This design was run with a modified .lib file in place of the original IHP SG13G2 PDK's. Gate delays, capacitances and power were changed (see the excerpt below), so these are not the results of the original IHP SG13G2. The PDK's .lef, .gds and wire RC files are unchanged.

File: src/rtl/add_seq_ctrl.sv
// ---------------------------------------------------------------------------
// add_seq_ctrl
//   Sequences a 16*NWORDS-bit add/subtract through an external 16-bit adder,
//   one 16-bit word per clock, least significant word first. The carry out of
//   each word is registered and fed back as the carry-in of the next word.
//   Subtraction is done as A + ~B + 1: B is inverted at capture and the first
//   word gets carry-in = 1.
//
//   NWORDS : operand length in 16-bit words, legal range 1..4.
//
//   Optional feature macro: ADD_SEQ_OVF_EN
//     defined   -> OVF is the registered signed-overflow flag of the result.
//     undefined -> OVF is tied to 0 and no overflow logic is built.
// ---------------------------------------------------------------------------
module add_seq_ctrl #(
  parameter int NWORDS = 2
) (
  input  logic                   clk,
  input  logic                   rst_n,
  input  logic                   start,
  input  logic                   sub,
  input  logic [16*NWORDS-1:0]   A,
  input  logic [16*NWORDS-1:0]   B,
  output logic [15:0]            add_a,
  output logic [15:0]            add_b,
  output logic                   add_cin,
  input  logic [15:0]            add_s,
  input  logic                   add_cout,
  output logic                   busy,
  output logic                   done,
  output logic [16*NWORDS-1:0]   S,
  output logic                   Cout,
  output logic                   OVF
);

  // Word index width; at least one bit so NWORDS=1 still has a legal vector.
  localparam int KW = (NWORDS > 1) ? $clog2(NWORDS) : 1;

  typedef enum logic [1:0] {
    IDLE = 2'd0,
    RUN  = 2'd1,
    DONE = 2'd2
  } state_e;

  state_e                  state_q, state_d;
  logic [KW-1:0]           k_q, k_d;
  logic [NWORDS-1:0][15:0] a_q, a_d;
  logic [NWORDS-1:0][15:0] b_q, b_d;      // effective B (already inverted for sub)
  logic [NWORDS-1:0][15:0] s_q, s_d;
  logic                    sub_q, sub_d;
  logic                    carry_q, carry_d;
  logic                    cout_q, cout_d;

  logic [15:0]             word_a;
  logic [15:0]             word_b;
  logic                    last_word;

  assign last_word = (k_q == KW'(NWORDS - 1));

  // Select the captured operand words addressed by the word index.
  // NOTE: every combinational output gets a default before any branch, so no
  // path leaves it unassigned and no latch is inferred.
  always_comb begin
    word_a = '0;
    word_b = '0;
    for (int i = 0; i < NWORDS; i++) begin
      if (k_q == KW'(i)) begin
        word_a = a_q[i];
        word_b = b_q[i];
      end
    end
  end

`ifdef ADD_SEQ_OVF_EN
  logic ovf_q, ovf_d;
`endif

  // Next-state, datapath update and adder drive.
  always_comb begin
    state_d = state_q;
    k_d     = k_q;
    a_d     = a_q;
    b_d     = b_q;
    s_d     = s_q;
    sub_d   = sub_q;
    carry_d = carry_q;
    cout_d  = cout_q;
`ifdef ADD_SEQ_OVF_EN
    ovf_d   = ovf_q;
`endif
    add_a   = '0;
    add_b   = '0;
    add_cin = 1'b0;

    unique case (state_q)
      IDLE: begin
        if (start) begin
          state_d = RUN;
          k_d     = '0;
          a_d     = A;
          b_d     = sub ? ~B : B;
          sub_d   = sub;
        end
      end

      RUN: begin
        add_a   = word_a;
        add_b   = word_b;
        // The subtract "+1" enters as the carry-in of the first word only.
        add_cin = (k_q == '0) ? sub_q : carry_q;

        for (int i = 0; i < NWORDS; i++) begin
          if (k_q == KW'(i)) s_d[i] = add_s;
        end
        carry_d = add_cout;

        if (last_word) begin
          cout_d  = add_cout;
`ifdef ADD_SEQ_OVF_EN
          // Like-signed operands whose result sign differs have overflowed.
          ovf_d   = (a_q[NWORDS-1][15] == b_q[NWORDS-1][15]) &&
                    (add_s[15] != a_q[NWORDS-1][15]);
`endif
          k_d     = '0;
          state_d = DONE;
        end else begin
          k_d     = k_q + KW'(1);
        end
      end

      DONE: begin
        // start is deliberately not looked at here.
        state_d = IDLE;
      end

      default: state_d = IDLE;
    endcase
  end

  // State and datapath registers.
  // NOTE: sequential state uses non-blocking assignments so every register
  // samples pre-edge values regardless of statement order.
  // NOTE: operand and result registers are reset too; the block is small and
  // this keeps every output defined immediately after reset.
  always_ff @(posedge clk or negedge rst_n) begin
    if (!rst_n) begin
      state_q <= IDLE;
      k_q     <= '0;
      a_q     <= '0;
      b_q     <= '0;
      s_q     <= '0;
      sub_q   <= 1'b0;
      carry_q <= 1'b0;
      cout_q  <= 1'b0;
    end else begin
      state_q <= state_d;
      k_q     <= k_d;
      a_q     <= a_d;
      b_q     <= b_d;
      s_q     <= s_d;
      sub_q   <= sub_d;
      carry_q <= carry_d;
      cout_q  <= cout_d;
    end
  end

`ifdef ADD_SEQ_OVF_EN
  // Overflow flag, registered alongside the top result word.
  always_ff @(posedge clk or negedge rst_n) begin
    if (!rst_n) begin
      ovf_q <= 1'b0;
    end else begin
      ovf_q <= ovf_d;
    end
  end

  assign OVF = ovf_q;
`else
  assign OVF = 1'b0;
`endif

  assign busy = (state_q != IDLE);
  assign done = (state_q == DONE);
  assign S    = s_q;
  assign Cout = cout_q;

endmodule

File: config.mk
export PLATFORM = ihp-sg13g2
export DESIGN_NAME = add_seq_ctrl
export DESIGN_NICKNAME = d
export VERILOG_FILES = /design/src/rtl/add_seq_ctrl.sv
export SDC_FILE = /design/constraint.sdc
export NUM_CORES = 1
export LEC_CHECK = 0
export ABC_AREA = 0
export BUFFER_PORTS_ARGS = -buffer_cell sg13g2_buf_2
export CAP_MARGIN = 20
export CORE_ASPECT_RATIO = 0.8
export CORE_UTILIZATION = 35
export CTS_CLUSTER_DIAMETER = 50
export DETAILED_ROUTE_END_ITERATION = 12
export GPL_ROUTABILITY_DRIVEN = 0
export LIB_FILES = /design/modified/sg13g2_stdcell_typ_1p20V_25C.lib
export PLACE_DENSITY = 0.58
export SYNTH_ARGS = -nofsm -noshare
export SYNTH_HDL_FRONTEND = slang
export SYNTH_SLANG_ARGS = --single-unit
File: constraint.sdc
create_clock -name clk -period 0.8 [get_ports clk]
set_input_delay 0.12 -clock clk [delete_from_list [all_inputs] [get_ports clk]]
set_output_delay 0.12 -clock clk [all_outputs]
set_load 0.05 [all_outputs]
File: ihp-sg13g2_excerpts/config.mk
# Excerpt of ihp-sg13g2/config.mk
# A value set with ?= is a default, which the design's own settings replace.
export DONT_USE_CELLS += \
sg13g2_lgcp_1 \
sg13g2_sighold \
sg13g2_slgcp_1 \
sg13g2_dfrbp_2
export MIN_ROUTING_LAYER    ?= Metal2
export MAX_ROUTING_LAYER    ?= Metal5
File: ihp-sg13g2_excerpts/tech.lef
# Excerpt of ihp-sg13g2/lef/sg13g2_tech.lef
LAYER Metal1
  TYPE ROUTING ;
  DIRECTION HORIZONTAL ;
  PITCH 0.42 ;
  WIDTH 0.16 ;
END Metal1
LAYER Metal2
  TYPE ROUTING ;
  DIRECTION VERTICAL ;
  PITCH 0.48 ;
  WIDTH 0.20 ;
END Metal2
LAYER Metal3
  TYPE ROUTING ;
  DIRECTION HORIZONTAL ;
  PITCH 0.42 ;
  WIDTH 0.20 ;
END Metal3
LAYER Metal4
  TYPE ROUTING ;
  DIRECTION VERTICAL ;
  PITCH 0.48 ;
  WIDTH 0.20 ;
END Metal4
LAYER Metal5
  TYPE ROUTING ;
  DIRECTION HORIZONTAL ;
  PITCH 0.42 ;
  WIDTH 0.20 ;
END Metal5
# Excerpt of ihp-sg13g2/lef/sg13g2_stdcell.lef
SITE CoreSite
  CLASS CORE ;
  SIZE 0.48 BY 3.78 ;
END CoreSite
File: ihp-sg13g2_excerpts/setRC.tcl
# Excerpt of ihp-sg13g2/setRC.tcl
# Resistance in kohm and capacitance in pF, per um of wire. Final timing uses extracted values instead.
set_layer_rc -layer Metal2 -resistance 2.53519E-03 -capacitance 1.69121E-04
set_layer_rc -layer Metal3 -resistance 1.54329E-03 -capacitance 1.82832E-04
set_layer_rc -layer Metal4 -resistance 6.31424E-04 -capacitance 1.66454E-04
set_layer_rc -layer Metal5 -resistance 6.84051E-04 -capacitance 8.57431E-05
set_wire_rc -signal -resistance 2.07259E-03 -capacitance 1.73072E-04
set_wire_rc -clock -resistance 2.48603E-03 -capacitance 1.44812E-04
File: ihp-sg13g2_excerpts/modified/cells.lib
/* modified .lib (not the original values) */
/* An excerpt, not the whole library; the values are the modified ones that the flow read. Cells:
   for some kinds of gate, the type with the most total area after synthesis (run 1). It also covers
   part of the worst setup path after layout (run 1). Some of that path's arcs have their delay
   table, with only the index points near the path's slews and loads. Where several tables fit an
   arc's edges, the slowest sets its delay; tables that set no delay on this path are left out. The
   other tables are samples, cut to their first index points. Everything else is left out. */
/* /design/modified/sg13g2_stdcell_typ_1p20V_25C.lib (modified) */
library (sg13g2_stdcell_typ_1p20V_25C) {
  delay_model : table_lookup;
  capacitive_load_unit (1,pf);
  leakage_power_unit : "1pW";
  time_unit : "1ns";
  voltage_unit : "1V";
  input_threshold_pct_fall : 50;
  input_threshold_pct_rise : 50;
  nom_voltage : 1.2;
  output_threshold_pct_fall : 50;
  output_threshold_pct_rise : 50;
  slew_lower_threshold_pct_fall : 20;
  slew_lower_threshold_pct_rise : 20;
  slew_upper_threshold_pct_fall : 80;
  slew_upper_threshold_pct_rise : 80;
  power_lut_template (POWER_7x7ds1) {
    variable_1 : input_transition_time;
    variable_2 : total_output_net_capacitance;
  }
  lu_table_template (TIMING_DELAY_7x7ds1) {
    variable_1 : input_net_transition;
    variable_2 : total_output_net_capacitance;
  }
  power_lut_template (passive_POWER_7x1ds1) {
    variable_1 : input_transition_time;
  }
  cell (sg13g2_a21oi_1) {
    area : 9.072;
    cell_leakage_power : 129.359;
    pin (Y) {
      direction : "output";
      function : "!((A1*A2)+B1)";
    }
    pin (A1) {
      direction : "input";
      capacitance : 0.00253169;
    }
    pin (A2) {
      direction : "input";
      capacitance : 0.00256157;
    }
    pin (B1) {
      direction : "input";
      capacitance : 0.00241776;
    }
  }
  cell (sg13g2_a21oi_2) {
    area : 14.5152;
    pin (Y) {
      direction : "output";
      function : "!((A1*A2)+B1)";
      timing () {
        related_pin : "B1";
        timing_sense : negative_unate;
        timing_type : combinational;
        when : "(A1 * !A2)";
        cell_rise (TIMING_DELAY_7x7ds1) {
          index_1 ("0.0186, 0.0966, 0.174");
          index_2 ("0.001, 0.0468");
          values ( \
            "0.0357773, 0.157706", \
            "0.0587883, 0.189066", \
            "0.0722403, 0.219238" \
          );
        }
      }
    }
    pin (A1) {
      direction : "input";
      capacitance : 0.00488295;
    }
    pin (A2) {
      direction : "input";
      capacitance : 0.00510744;
    }
    pin (B1) {
      direction : "input";
      capacitance : 0.00473769;
    }
  }
  cell (sg13g2_buf_8) {
    area : 23.5872;
    cell_leakage_power : 1149.87;
    pin (X) {
      direction : "output";
      function : "A";
      timing () {
        related_pin : "A";
        timing_sense : positive_unate;
        timing_type : combinational;
        cell_fall (TIMING_DELAY_7x7ds1) {
          index_1 ("0.0966, 0.174");
          index_2 ("0.001, 0.1872, 0.312");
          values ( \
            "0.0921822, 0.153595, 0.186511", \
            "0.114942, 0.178346, 0.211275" \
          );
        }
      }
    }
    pin (A) {
      direction : "input";
      capacitance : 0.00616736;
    }
  }
  cell (sg13g2_dfrbpq_1) {
    area : 48.9888;
    cell_leakage_power : 617.724;
    pin (Q) {
      direction : "output";
      function : "IQ";
      timing () {
        related_pin : "CLK";
        timing_sense : non_unate;
        timing_type : rising_edge;
        cell_fall (TIMING_DELAY_7x7ds1) {
          index_1 ("0.0186, 0.0966");
          index_2 ("0.001, 0.0234");
          values ( \
            "0.0894853, 0.121288", \
            "0.111299, 0.143175" \
          );
        }
      }
    }
    pin (CLK) {
      direction : "input";
      capacitance : 0.00227114;
      internal_power () {
        rise_power (passive_POWER_7x1ds1) {
          index_1 ("0.0186, 0.0966");
          values ( \
            "0.0131457, 0.012686" \
          );
        }
      }
    }
    pin (D) {
      direction : "input";
      capacitance : 0.00116409;
    }
    pin (RESET_B) {
      direction : "input";
      capacitance : 0.00417106;
    }
    ff (IQ,IQN) {
      clear : "RESET_B'";
      clocked_on : "CLK";
      next_state : "D";
    }
  }
  cell (sg13g2_inv_1) {
    area : 5.4432;
    cell_leakage_power : 72.4537;
    pin (Y) {
      direction : "output";
      function : "!(A)";
      timing () {
        related_pin : "A";
        timing_sense : negative_unate;
        timing_type : combinational;
        cell_rise (TIMING_DELAY_7x7ds1) {
          index_1 ("0.0186, 0.0966");
          index_2 ("0.001, 0.0234");
          values ( \
            "0.0176856, 0.0730113", \
            "0.0342567, 0.109546" \
          );
        }
      }
    }
    pin (A) {
      direction : "input";
      capacitance : 0.00229396;
    }
  }
  cell (sg13g2_mux2_1) {
    area : 18.144;
    cell_leakage_power : 224.168;
    pin (X) {
      direction : "output";
      function : "(!S*A0)+(S*A1)";
      timing () {
        related_pin : "A0";
        timing_sense : positive_unate;
        timing_type : combinational;
        cell_rise (TIMING_DELAY_7x7ds1) {
          index_1 ("0.0186, 0.0966");
          index_2 ("0.001, 0.0234");
          values ( \
            "0.0505456, 0.0957274", \
            "0.0732667, 0.118661" \
          );
        }
      }
      internal_power () {
        related_pin : "S";
        rise_power (POWER_7x7ds1) {
          index_1 ("0.0186, 0.0966, 0.174");
          index_2 ("0.001, 0.0234, 0.039");
          values ( \
            "0.00889523, 0.00926822, 0.00929517", \
            "0.00880572, 0.0091598, 0.00921703", \
            "0.00877515, 0.00905984, 0.0091202" \
          );
        }
      }
    }
    pin (A0) {
      direction : "input";
      capacitance : 0.00183516;
    }
    pin (A1) {
      direction : "input";
      capacitance : 0.00190384;
    }
    pin (S) {
      direction : "input";
      capacitance : 0.0033332;
    }
  }
  cell (sg13g2_nand2b_1) {
    area : 9.072;
    cell_leakage_power : 145.338;
    pin (Y) {
      direction : "output";
      function : "!(!A_N*B)";
    }
    pin (A_N) {
      direction : "input";
      capacitance : 0.00192827;
    }
    pin (B) {
      direction : "input";
      capacitance : 0.00260182;
    }
  }
  cell (sg13g2_nand2b_2) {
    area : 14.5152;
    pin (Y) {
      direction : "output";
      function : "!(!A_N*B)";
      timing () {
        related_pin : "A_N";
        timing_sense : positive_unate;
        timing_type : combinational;
        cell_fall (TIMING_DELAY_7x7ds1) {
          index_1 ("0.0186, 0.0966, 0.174");
          index_2 ("0.001, 0.0468, 0.078");
          values ( \
            "0.0665287, 0.148704, 0.201429", \
            "0.0966857, 0.179038, 0.231832", \
            "0.117346, 0.200712, 0.253524" \
          );
        }
      }
    }
    pin (A_N) {
      direction : "input";
      capacitance : 0.00189172;
    }
    pin (B) {
      direction : "input";
      capacitance : 0.00482947;
    }
  }
  cell (sg13g2_nor2b_2) {
    area : 12.7008;
    cell_leakage_power : 214.65;
    pin (Y) {
      direction : "output";
      function : "!(A+!B_N)";
      timing () {
        related_pin : "A";
        timing_sense : negative_unate;
        timing_type : combinational;
        cell_rise (TIMING_DELAY_7x7ds1) {
          index_1 ("0.0186, 0.0966, 0.174");
          index_2 ("0.001, 0.0468, 0.078");
          values ( \
            "0.0261136, 0.14188, 0.218528", \
            "0.0436095, 0.171907, 0.248673", \
            "0.0524477, 0.200449, 0.27831" \
          );
        }
      }
    }
    pin (A) {
      direction : "input";
      capacitance : 0.00504777;
    }
    pin (B_N) {
      direction : "input";
      capacitance : 0.00238562;
    }
  }
  cell (sg13g2_o21ai_1) {
    area : 9.072;
    cell_leakage_power : 225.419;
    pin (Y) {
      direction : "output";
      function : "!((A1+A2)*B1)";
      timing () {
        related_pin : "A1";
        timing_sense : negative_unate;
        timing_type : combinational;
        cell_rise (TIMING_DELAY_7x7ds1) {
          index_1 ("0.0186, 0.0966");
          index_2 ("0.001, 0.0234, 0.039");
          values ( \
            "0.05481, 0.183374, 0.271407", \
            "0.0781856, 0.209946, 0.298211" \
          );
        }
      }
    }
    pin (A1) {
      direction : "input";
      capacitance : 0.00249495;
    }
    pin (A2) {
      direction : "input";
      capacitance : 0.00247204;
    }
    pin (B1) {
      direction : "input";
      capacitance : 0.00237513;
    }
  }
  cell (sg13g2_or2_1) {
    area : 9.072;
    cell_leakage_power : 98.8097;
    pin (X) {
      direction : "output";
      function : "(A+B)";
      timing () {
        related_pin : "A";
        timing_sense : positive_unate;
        timing_type : combinational;
        cell_rise (TIMING_DELAY_7x7ds1) {
          index_1 ("0.0186, 0.0966");
          index_2 ("0.001, 0.0234");
          values ( \
            "0.0366384, 0.0795216", \
            "0.0607948, 0.104018" \
          );
        }
      }
    }
    pin (A) {
      direction : "input";
      capacitance : 0.00222187;
    }
    pin (B) {
      direction : "input";
      capacitance : 0.00206741;
    }
  }
  cell (sg13g2_tielo) {
    area : 7.2576;
    cell_leakage_power : 68.2606;
    pin (L_LO) {
      direction : "output";
      function : "0";
    }
  }
  cell (sg13g2_xor2_1) {
    area : 14.5152;
    cell_leakage_power : 299.404;
    pin (X) {
      direction : "output";
      function : "(A^B)";
      timing () {
        related_pin : "A";
        timing_sense : non_unate;
        timing_type : combinational;
        cell_rise (TIMING_DELAY_7x7ds1) {
          index_1 ("0.0186, 0.0966, 0.174");
          index_2 ("0.001, 0.0234, 0.039");
          values ( \
            "0.0405211, 0.13156, 0.193913", \
            "0.0602643, 0.154399, 0.216955", \
            "0.0723465, 0.173625, 0.236704" \
          );
        }
      }
      internal_power () {
        related_pin : "B";
        rise_power (POWER_7x7ds1) {
          index_1 ("0.0186, 0.0966, 0.174");
          index_2 ("0.001, 0.0234");
          values ( \
            "0.00601146, 0.00565724", \
            "0.00542192, 0.00537496", \
            "0.00529025, 0.00530816" \
          );
        }
      }
    }
    pin (A) {
      direction : "input";
      capacitance : 0.00499838;
    }
    pin (B) {
      direction : "input";
      capacitance : 0.00446798;
    }
  }
}
Results with the modified .lib:
# --- Yosys cells after proc, flatten, opt, wreduce, memory -nomap -nowiden ---
# Index checks and enable logic that the tools add are counted.
word_totals:
  inputBits: 85
  word_cells: 39
  ff_bits: 102
op_classes:
  n_reduce_logical: 8
  eq_ne: 4
  n_addsub: 1
  mux: 13
  bitwise: 2
ops:
  columns: ["op", "count"]
  rows:
  - ["16-bit 2-to-1 mux", 4]
  - ["32-bit 2-to-1 mux", 1]
  - ["32-bit NOT", 1]
  - ["2-bit AND reduction", 5]
  - ["1-bit 2-to-1 mux", 4]
  - ["2-bit 2-to-1 mux", 2]
  - ["2-bit != test, second input constant", 2]
  - ["2-bit one-hot mux with 2 select lines", 1]
  - ["2-bit nonzero test", 2]
  - ["2-bit by 1-bit == test with 1-bit output, second input constant", 1]
  - ["2-bit == test, second input constant", 1]
  - ["2-bit zero test", 1]
  - ["1-bit one-hot mux with 2 select lines", 1]
  - ["1-bit adder, second input constant", 1]
  - ["1-bit NOT", 1]

# --- Logic depth before layout (Yosys ltp) ---
# Gate-level depths: netlist (run 1).
logic_depth:
  depth_word: 3
  depth_mapped: 7
  depth_no_buf: 3

# --- Least setup slack after synthesis (run 1) ---
# No wires, ideal clock.
synth_timing:
  kind: "reg-to-output"
  startpoint: "register k_q"
  endpoint: "output add_b[10]"
  stages_incl_launch_ff: 6
  required_ns: 0.680
  slack_ns: 0.006
  n_path_buf: 3
  arrival_time_ns: 0.674
  cell_sequence: "dfrbpq_1 -> buf_8 -> buf_2 -> buf_2 -> nand2_1 -> a21oi_1"
synth_between:
  elab_chain_len: 2
synth_lines:
  columns: ["item", "line_no", "rtl"]
  rows:
  - ["from (decl)", "46", "logic [KW-1:0] k_q, k_d;"]
  - ["from (signal assigned)", "157", "k_q <= k_d;"]
  - ["16-bit 2-to-1 mux", "67", "if (k_q == KW'(i)) begin"]
  - ["16-bit 2-to-1 mux", "95", "unique case (state_q)"]
  - ["to (decl)", "25", "output logic [15:0] add_b,"]
# Every way passes these cells.

# --- Final worst setup path (run 1) ---
layout_timing:
  startpoint: "register state_q[1]"
  endpoint: "output add_b[3]"
layout_between:
  elab_chain_len: 2
layout_lines:
  columns: ["item", "line_no", "rtl"]
  rows:
  - ["from (decl)", "45", "state_e state_q, state_d;"]
  - ["from (signal assigned)", "156", "state_q <= state_d;"]
  - ["2-bit by 1-bit == test with 1-bit output", "95", null]
  - ["16-bit 2-to-1 mux", "95", null]
# Every way passes these cells.

# --- The excerpt's cells in the synthesized netlist (run 1) ---
synth_cell_usage:
  columns: ["cell", "count", "area_um2"]
  rows:
  - ["dfrbpq_1", 102, 4996.9]
  - ["mux2_1", 99, 1796.3]
  - ["xor2_1", 32, 464.5]
  - ["a21oi_1", 34, 308.4]
  - ["nand2b_1", 33, 299.4]
  - ["buf_8", 11, 259.5]
  - ["nand2b_2", 1, 14.5]
  - ["nor2b_2", 1, 12.7]
  - ["inv_1", 2, 10.9]
  - ["o21ai_1", 1, 9.1]
  - ["or2_1", 1, 9.1]
  - ["tielo", 1, 7.3]
  - ["types not in the excerpt (10)", 57, 504.4]
  - ["all cells", 375, 8692.8]

# --- Cell delays on the worst setup path of the routed design (run 1) ---
# With extracted wires. A load is pins plus wire; the timer also models wire resistance, so a delay can differ from the table's value at that load.
layout_path_start:
  kind: "reg-to-output"
  launch_clk_at_ns: 0.2302
layout_arcs:
  columns: ["cell", "arc", "edges", "input_wire_delay_ns", "input_slew_ns", "load_cap_pF", "cell_delay_ns"]
  rows:
  - ["dfrbpq_1", "CLK -> Q", "rise -> fall", 0.0000, 0.0232, 0.0049, 0.0963]
  - ["nand2b_2", "A_N -> Y", "fall -> fall", 0.0000, 0.0144, 0.0375, 0.1302]
  - ["buf_8", "A -> X", "fall -> fall", 0.0005, 0.0982, 0.0449, 0.1066]
  - ["buf_1", "A -> X", "fall -> fall", 0.0006, 0.0309, 0.0061, 0.0648]
  - ["a21oi_2", "B1 -> Y", "fall -> rise", 0.0001, 0.0262, 0.0123, 0.0683]
  - ["buf_8", "A -> X", "rise -> rise", 0.0002, 0.0671, 0.0551, 0.0923]
layout_capture:
  arrival_time_ns: 0.7908
  required_ns: 0.6800
  slack_ns: -0.1108

Results with the modified .lib:
==> run_results.csv, run 1 <==
group,metric,value,unit
clock_tree,clock_sinks,102,
hold_path,hold_depth,2,
power_and_ir_drop,peakVddDrop,48.96,mV
floorplanning,start_util,0.3636,
status,failed_checks,"max-fanout violations, negative setup slack",
worst_setup_path,cp_data_arrival_time,0.79,ns
placed_design,dp_hpwl,14140,um
floorplanning,fp.dieH,176.0,um
clock_tree,cts_max_path_buffers,2,
clock_tree,cts.clk_slew.worst_paths,0.02,ns
yosys,synth-seq-area-share,0.5748,
yosys,synth_flop_cell,"dfrbpq_1",
sta,hold_violations,0,
finish,num-nets-final,700,
global_routing,antenna_found_initial,0,
global_routing,grt_max_degree,17,
floorplanning,die_area,37160,um2
yosys,syn-num-nets,460,
sta,hold_ws,0.01901,ns
finish,diodes,0,
sta,finalSetupTns,-2.696,ns
sta,setup_slack,-0.1108,ns
worst_setup_path,cp_slowest_stage_delay,0.13,ns
placed_design,pre_cts_ws,0.03085,ns
yosys,ys_top_cells_by_area,"dfrbpq_1 (57%), mux2_1 (21%), xor2_1 (5.3%), a21oi_1 (3.5%), nand2b_1 (3.4%)",
yosys,ys_types,22,
hold_path,hold_path_class,"in -> reg",
worst_setup_path,critPathMaxFanout,8,
finish,design_area,12270,um2
yosys,syn_avg_cell_area,23.18,um2
routing,wirelength,18360,um
status,outcome,"finished with violations",
worst_setup_path,startpoint_type,"flop",
worst_setup_path,cp_slowest_cell,"nand2b_2",
global_routing,grt.overflow.total,0,
global_routing,track_usage,0.06639,
finish,fillCellCount,1289,
sta,post-route-period-util,1.139,
floorplanning,fp.dieW,211.2,um
routing,num_vias,3410,
power_and_ir_drop,leakagePower,1048,nW
yosys,synth_top_area_cell,"dfrbpq_1",
placed_design,place_area,10100,um2
routing,drt-initial-drc-count,115,
sta,slew_headroom,0.9247,
sta,drv_fanout,1,
worst_setup_path,path_cells,"nand2b_2 -> buf_8 -> buf_1 -> a21oi_2 -> buf_8",
worst_setup_path,ff2ff_path_depth,5,
sta,clock_skew,0.001386,ns
sta,finalCriticalPeriod,0.9108,ns
yosys,syn_inst,375,
worst_setup_path,critPathMostFrequentCell,"buf_8",
clock_tree,clk_latency,0.23,ns
clock_tree,cts_tree,"done",
clock_tree,ctsRootBufferMaster,"buf_8",
clock_tree,ctsHtreeMaxLevel,4,
placed_design,numPortBuffers,152,
global_routing,grt_pass1_vias,3856,
floorplanning,rows,36,
sta,timing.fmax,1098,MHz
global_routing,grt_pass1_wl,27630,um
routing,routedWlPerCell,29.46,um
power_and_ir_drop,p_per_area,2511,nW/um2
worst_setup_path,required,0.68,ns
finish,syn_to_final_growth,41.18,%
yosys,syn_area,8693,um2
sta,tightest_slew,0.1889,ns
yosys,synth_most_common_cell,"dfrbpq_1",
routing,antenna_left,0,
routing,firstDrtPassIters,4,
floorplanning,ios,154,
yosys,ys_ff_latch,102,
yosys,yosysWarnings,1,
finish,utilization,0.5134,
worst_setup_path,crit_path_end_kind,"output port",
routing,vias_per_cell,5.474,
routing,drc_errors,0,
sta,setup_viol,33,
floorplanning,tap_cells,0,
run,drv_cap,0,
sta,rsz0062_at_grt,"yes",
clock_tree,cts_made_buffers,17,
floorplanning,core-area,23910,um2
yosys,synth_common_cells,"dfrbpq_1 (102), mux2_1 (99), a21oi_1 (34)",
sta,drv_slew,0,
worst_setup_path,rrSetupSlack,0.06,ns
worst_setup_path,criticalPathCategory,"reg -> out",
finish,layout-drive-gt1-share,0.3852,
yosys,synth_top_area_frac,0.5748,
==> where the power goes <==
| part | internal, mW | switching, mW | total (mW) |
|---|---|---|---|
| sequential | 12.5 | 0.738 | 13.2 |
| clock | 3.61 | 1.25 | 4.86 |
| combinational | 6.84 | 5.89 | 12.7 |
==> sequential cells by signal, summed over array words and instances (netlist names) <==
register / cells
Cout: 1
b_q: 32
S: 32
a_q: 32
sub_q: 1
k_q: 1
state_q: 2
carry_q: 1
==> area by class of cell <==
type / instances / area, um2 / share of cell area
flip-flops and latches: 102 / 4999 / 0.4073
clock buffers: 17 / 749.3 / 0.06106
clock inverters: 10 / 54.43 / 0.004435
tie cells: 1 / 7.258 / 0.0005914
repair buffers: 251 / 3077 / 0.2507
multi-input cells: 240 / 3375 / 0.2750
inverters: 2 / 10.89 / 0.0008870
==> kinds of logic after synthesis <==
family	Yosys count	share of synthesized area
DFF	102	0.5748
and+or+nand+nor	73	0.07097
xor gates and xnor gates	32	0.05343
buffers and inverters	32	0.05531
AOI/OAI and AO/OA	36	0.03799
muxes	99	0.2066
other	1	0.0008349
==> worst max-delay path: cells and delay by family, from the launching register on <==
family                 cells  cell delay, ns
AO/OA/AOI/OAI              1            0.07
buffers and inverters      3            0.26
flip-flops                 1            0.10
AND/OR/NAND/NOR            1            0.13
==> placed cells by master (no fill, tap or decap), drive strengths merged <==
cell type,n
a21o,1
a21oi,34
buf,247
dfrbpq,102
dlygate4sd3,21
inv,12
mux2,99
nand2,34
nand2b,34
nand3b,1
nor2,2
nor2b,1
o21ai,1
or2,1
tielo,1
xor2,32
==> final timing paths <==
kind,endpoint,startpoint
worst max-delay path,add_b[3],state_q[1]
worst min register to register,S[0],S[0]
min in group asynchronous,a_q[14],rst_n
worst min-delay path,a_q[20],A[20]
worst max register to register,S[1],state_q[1]
max in group asynchronous,b_q[25],rst_n
==> per-stage QoR <==
stage,power [mW],cells
6_report,30.81,623
5_1_grt,32.02,623
4_1_cts,30.59,596
3_5_place_dp,22.87,561
3_3_place_gp,22.77,561
2_1_floorplan,20.34,375
==> repair_timing <==
action | 4_1_cts | 5_1_grt
setup endpoints to repair | 34 | 77
pin swaps | 2 | 3
hold buffers | 1 | 20
hold endpoints to repair | 1 | 21
resized for setup | 121 | 17
setup buffers | 7 | 7
==> per-layer routing <==
layer   GRT usage  wire length (um)  share of wire
Metal3     0.1158              8479           0.46
Metal2     0.1528              9753           0.53
Metal5          0                 0              0
Metal4  0.0006012               122         0.0066
No activity file was read; power rests on OpenSTA's default activity.
==> inputs of run 2 (changes only) <==
Settings changed: BUFFER_PORTS_ARGS -buffer_cell sg13g2_buf_2 to -buffer_cell sg13g2_buf_4.
Results with the modified .lib:
==> run 2 against run 1 <==
Net effect:
- the run still ends with max-fanout violations, negative setup slack unresolved
- critical endpoint is now add_a[11]
- first-iteration DRC count is 29% higher
- largest cell class unchanged
- hold slack better by 0.0049 ns
- fmax is 0.99% higher
- routed wire length is 0.95% lower
- combinational power is 5% higher
- sequential power hardly changed
- via count is 3.3% lower
- largest power group is now combinational logic
==> run_results.csv, run 2 (synthesis results as in run 1) <==
group,metric,value,unit
sta,drv_slew,0,
placed_design,dp_hpwl,14320,um
worst_setup_path,path_cells,"nand2b_2 -> buf_8 -> buf_8 -> a21oi_2 -> buf_8",
clock_tree,clk_latency,0.23,ns
placed_design,numPortBuffers,152,
worst_setup_path,crit_cells,5,
power_and_ir_drop,peakVddDrop,31.31,mV
routing,wl_metal3,8573,um
finish,layout-drive-gt1-share,0.4117,
routing,drt-initial-drc-count,148,
routing,firstDrtPassIters,4,
hold_path,hold_depth,2,
sta,post-route-period-util,1.127,
power_and_ir_drop,p_switching,7.850,mW
power_and_ir_drop,clock_power_share,0.155,
floorplanning,tap_cells,0,
finish,final_cells,600,
worst_setup_path,critPathMostFrequentCell,"buf_8",
clock_tree,cts.clk_slew.worst_paths,0.02,ns
power_and_ir_drop,swShare,0.2498,
floorplanning,die_area,37160,um2
worst_setup_path,cp_data_arrival_time,0.78,ns
worst_setup_path,critPathMaxFanout,6,
finish,layout_common_cells,"buf_4 (126), dfrbpq_1 (99), mux2_1 (99)",
global_routing,grt_pass1_vias,3751,
sta,drv_fanout,1,
global_routing,track_usage,0.06553,
finish,syn_to_final_growth,46.21,%
power_and_ir_drop,p_per_area,2473,nW/um2
clock_tree,clock_sinks,102,
floorplanning,start_util,0.3636,
routing,dr_wl_metal4,149,um
clock_tree,ctsRootBufferMaster,"buf_8",
floorplanning,fp.dieW,211.2,um
floorplanning,ios,154,
global_routing,grt.overflow.total,0,
worst_setup_path,required,0.68,ns
sta,hold_violations,0,
finish,num-nets-final,677,
finish,utilization,0.5316,
worst_setup_path,cp_slowest_stage_delay,0.12,ns
floorplanning,fp.dieH,176.0,um
run,drv_cap,0,
worst_setup_path,ff2ff_path_depth,7,
finish,design_area,12710,um2
placed_design,dp_cells,559,
sta,hold_ws,0.02392,ns
global_routing,grt_pass1_wl,27120,um
global_routing,grt_max_degree,17,
placed_design,place_area,10920,um2
sta,slew_headroom,0.9179,
routing,antenna_left,0,
power_and_ir_drop,power_frac_comb,0.423,
clock_tree,cts_max_path_buffers,2,
worst_setup_path,startpoint_type,"flop",
power_and_ir_drop,power_frac_seq,0.421,
sta,timing.fmax,1109,MHz
sta,rsz0062_at_grt,"yes",
clock_tree,cts_made_buffers,17,
routing,wl_metal2,9457,um
worst_setup_path,crit_path_end_kind,"output port",
routing,wirelength,18180,um
floorplanning,rows,36,
worst_setup_path,cp_slowest_cell,"nand2b_2",
worst_setup_path,crit_buf_inv,3,
finish,layout_commonest_cell,"buf_4",
clock_tree,ctsHtreeMaxLevel,4,
routing,num_vias,3297,
hold_path,hold_path_class,"in -> reg",
power_and_ir_drop,leakagePower,1038,nW
sta,setup_viol,33,
global_routing,antenna_found_initial,0,
sta,setup_slack,-0.1019,ns
floorplanning,core-area,23910,um2
sta,clock_skew,0.004520,ns
worst_setup_path,crit_family,"buffers and inverters",
sta,tightest_slew,0.2057,ns
placed_design,pre_cts_ws,0.04060,ns
finish,diodes,0,
status,failed_checks,"max-fanout violations, negative setup slack",
clock_tree,cts_tree,"done",
power_and_ir_drop,p_int,23.58,mW
status,outcome,"finished with violations",
routing,vias_per_cell,5.495,
worst_setup_path,criticalPathCategory,"reg -> out",
sta,finalCriticalPeriod,0.9019,ns
routing,routedWlPerCell,30.30,um
routing,drc_errors,0,
[run 2: changes by cell type in the layout (fill, tap and decap cells not counted), sizes merged]
cell         delta
buf             -8
dlygate4sd3    -15
[run 2: worst register-to-register path: stages, from the launching register on]
cell      delay, ns
dfrbpq_2       0.10
buf_1          0.05
buf_2          0.07
inv_2          0.03
nand3b_1       0.12
buf_4          0.11
buf_2          0.11
mux2_1         0.10
[run 2: final cells by class]
cell class	count	area (um2)
clock buffer	17	749.3
sequential	102	5002
tie	1	7.258
timing repair buffer	228	3524
clock inverter	10	54.43
fill	1240	11200
inverter	2	12.70
multi-input combinational	240	3360
[run 2: power groups by stage]
stage                     clock, mW  sequential, mW  combinational [mW]
after CTS                      5.00            13.3                13.0
final                          4.89            13.2                13.3
after global placement            0            13.3                10.5
after floorplan                   0            14.4                5.96
after global routing           5.17            13.5                14.0
after detailed placement          0            13.3                10.6
[run 2: timing repair]
| item | CTS | global route |
|---|---|---|
| setup buffers | 5 | 3 |
| cloned | 0 | 0 |
| setup endpoints to repair | 33 | 65 |
| hold buffers | 0 | 6 |
| resized for setup | 99 | 25 |
| pin swaps | 3 | 1 |
| hold endpoints to repair | 0 | 8 |
[run 2: final timing paths]
check	start	to	slack [ns]
setup reg to reg	state_q[1]	b_q[26]	0.03
min in group asynchronous	rst_n	b_q[6]	0.16
hold reg to reg	sub_q	sub_q	0.18
setup / recovery	state_q[1]	add_a[11]	-0.10
hold / removal	add_s[11]	S[11]	0.02
max in group asynchronous	rst_n	a_q[16]	0.42
[run 2: routing by layer]
metal   global-route usage  part of all wire
Metal4                   0            0.0082
Metal2              0.1534              0.52
Metal5                   0                 0
Metal3              0.1128              0.47
[run 2: through the flow]
stage	setup TNS [ns]	power, mW
3_5_place_dp	0	23.93
2_1_floorplan	0	20.34
4_1_cts	-3.087	31.28
3_3_place_gp	0	23.83
6_report	-2.348	31.43
5_1_grt	-4.832	32.65
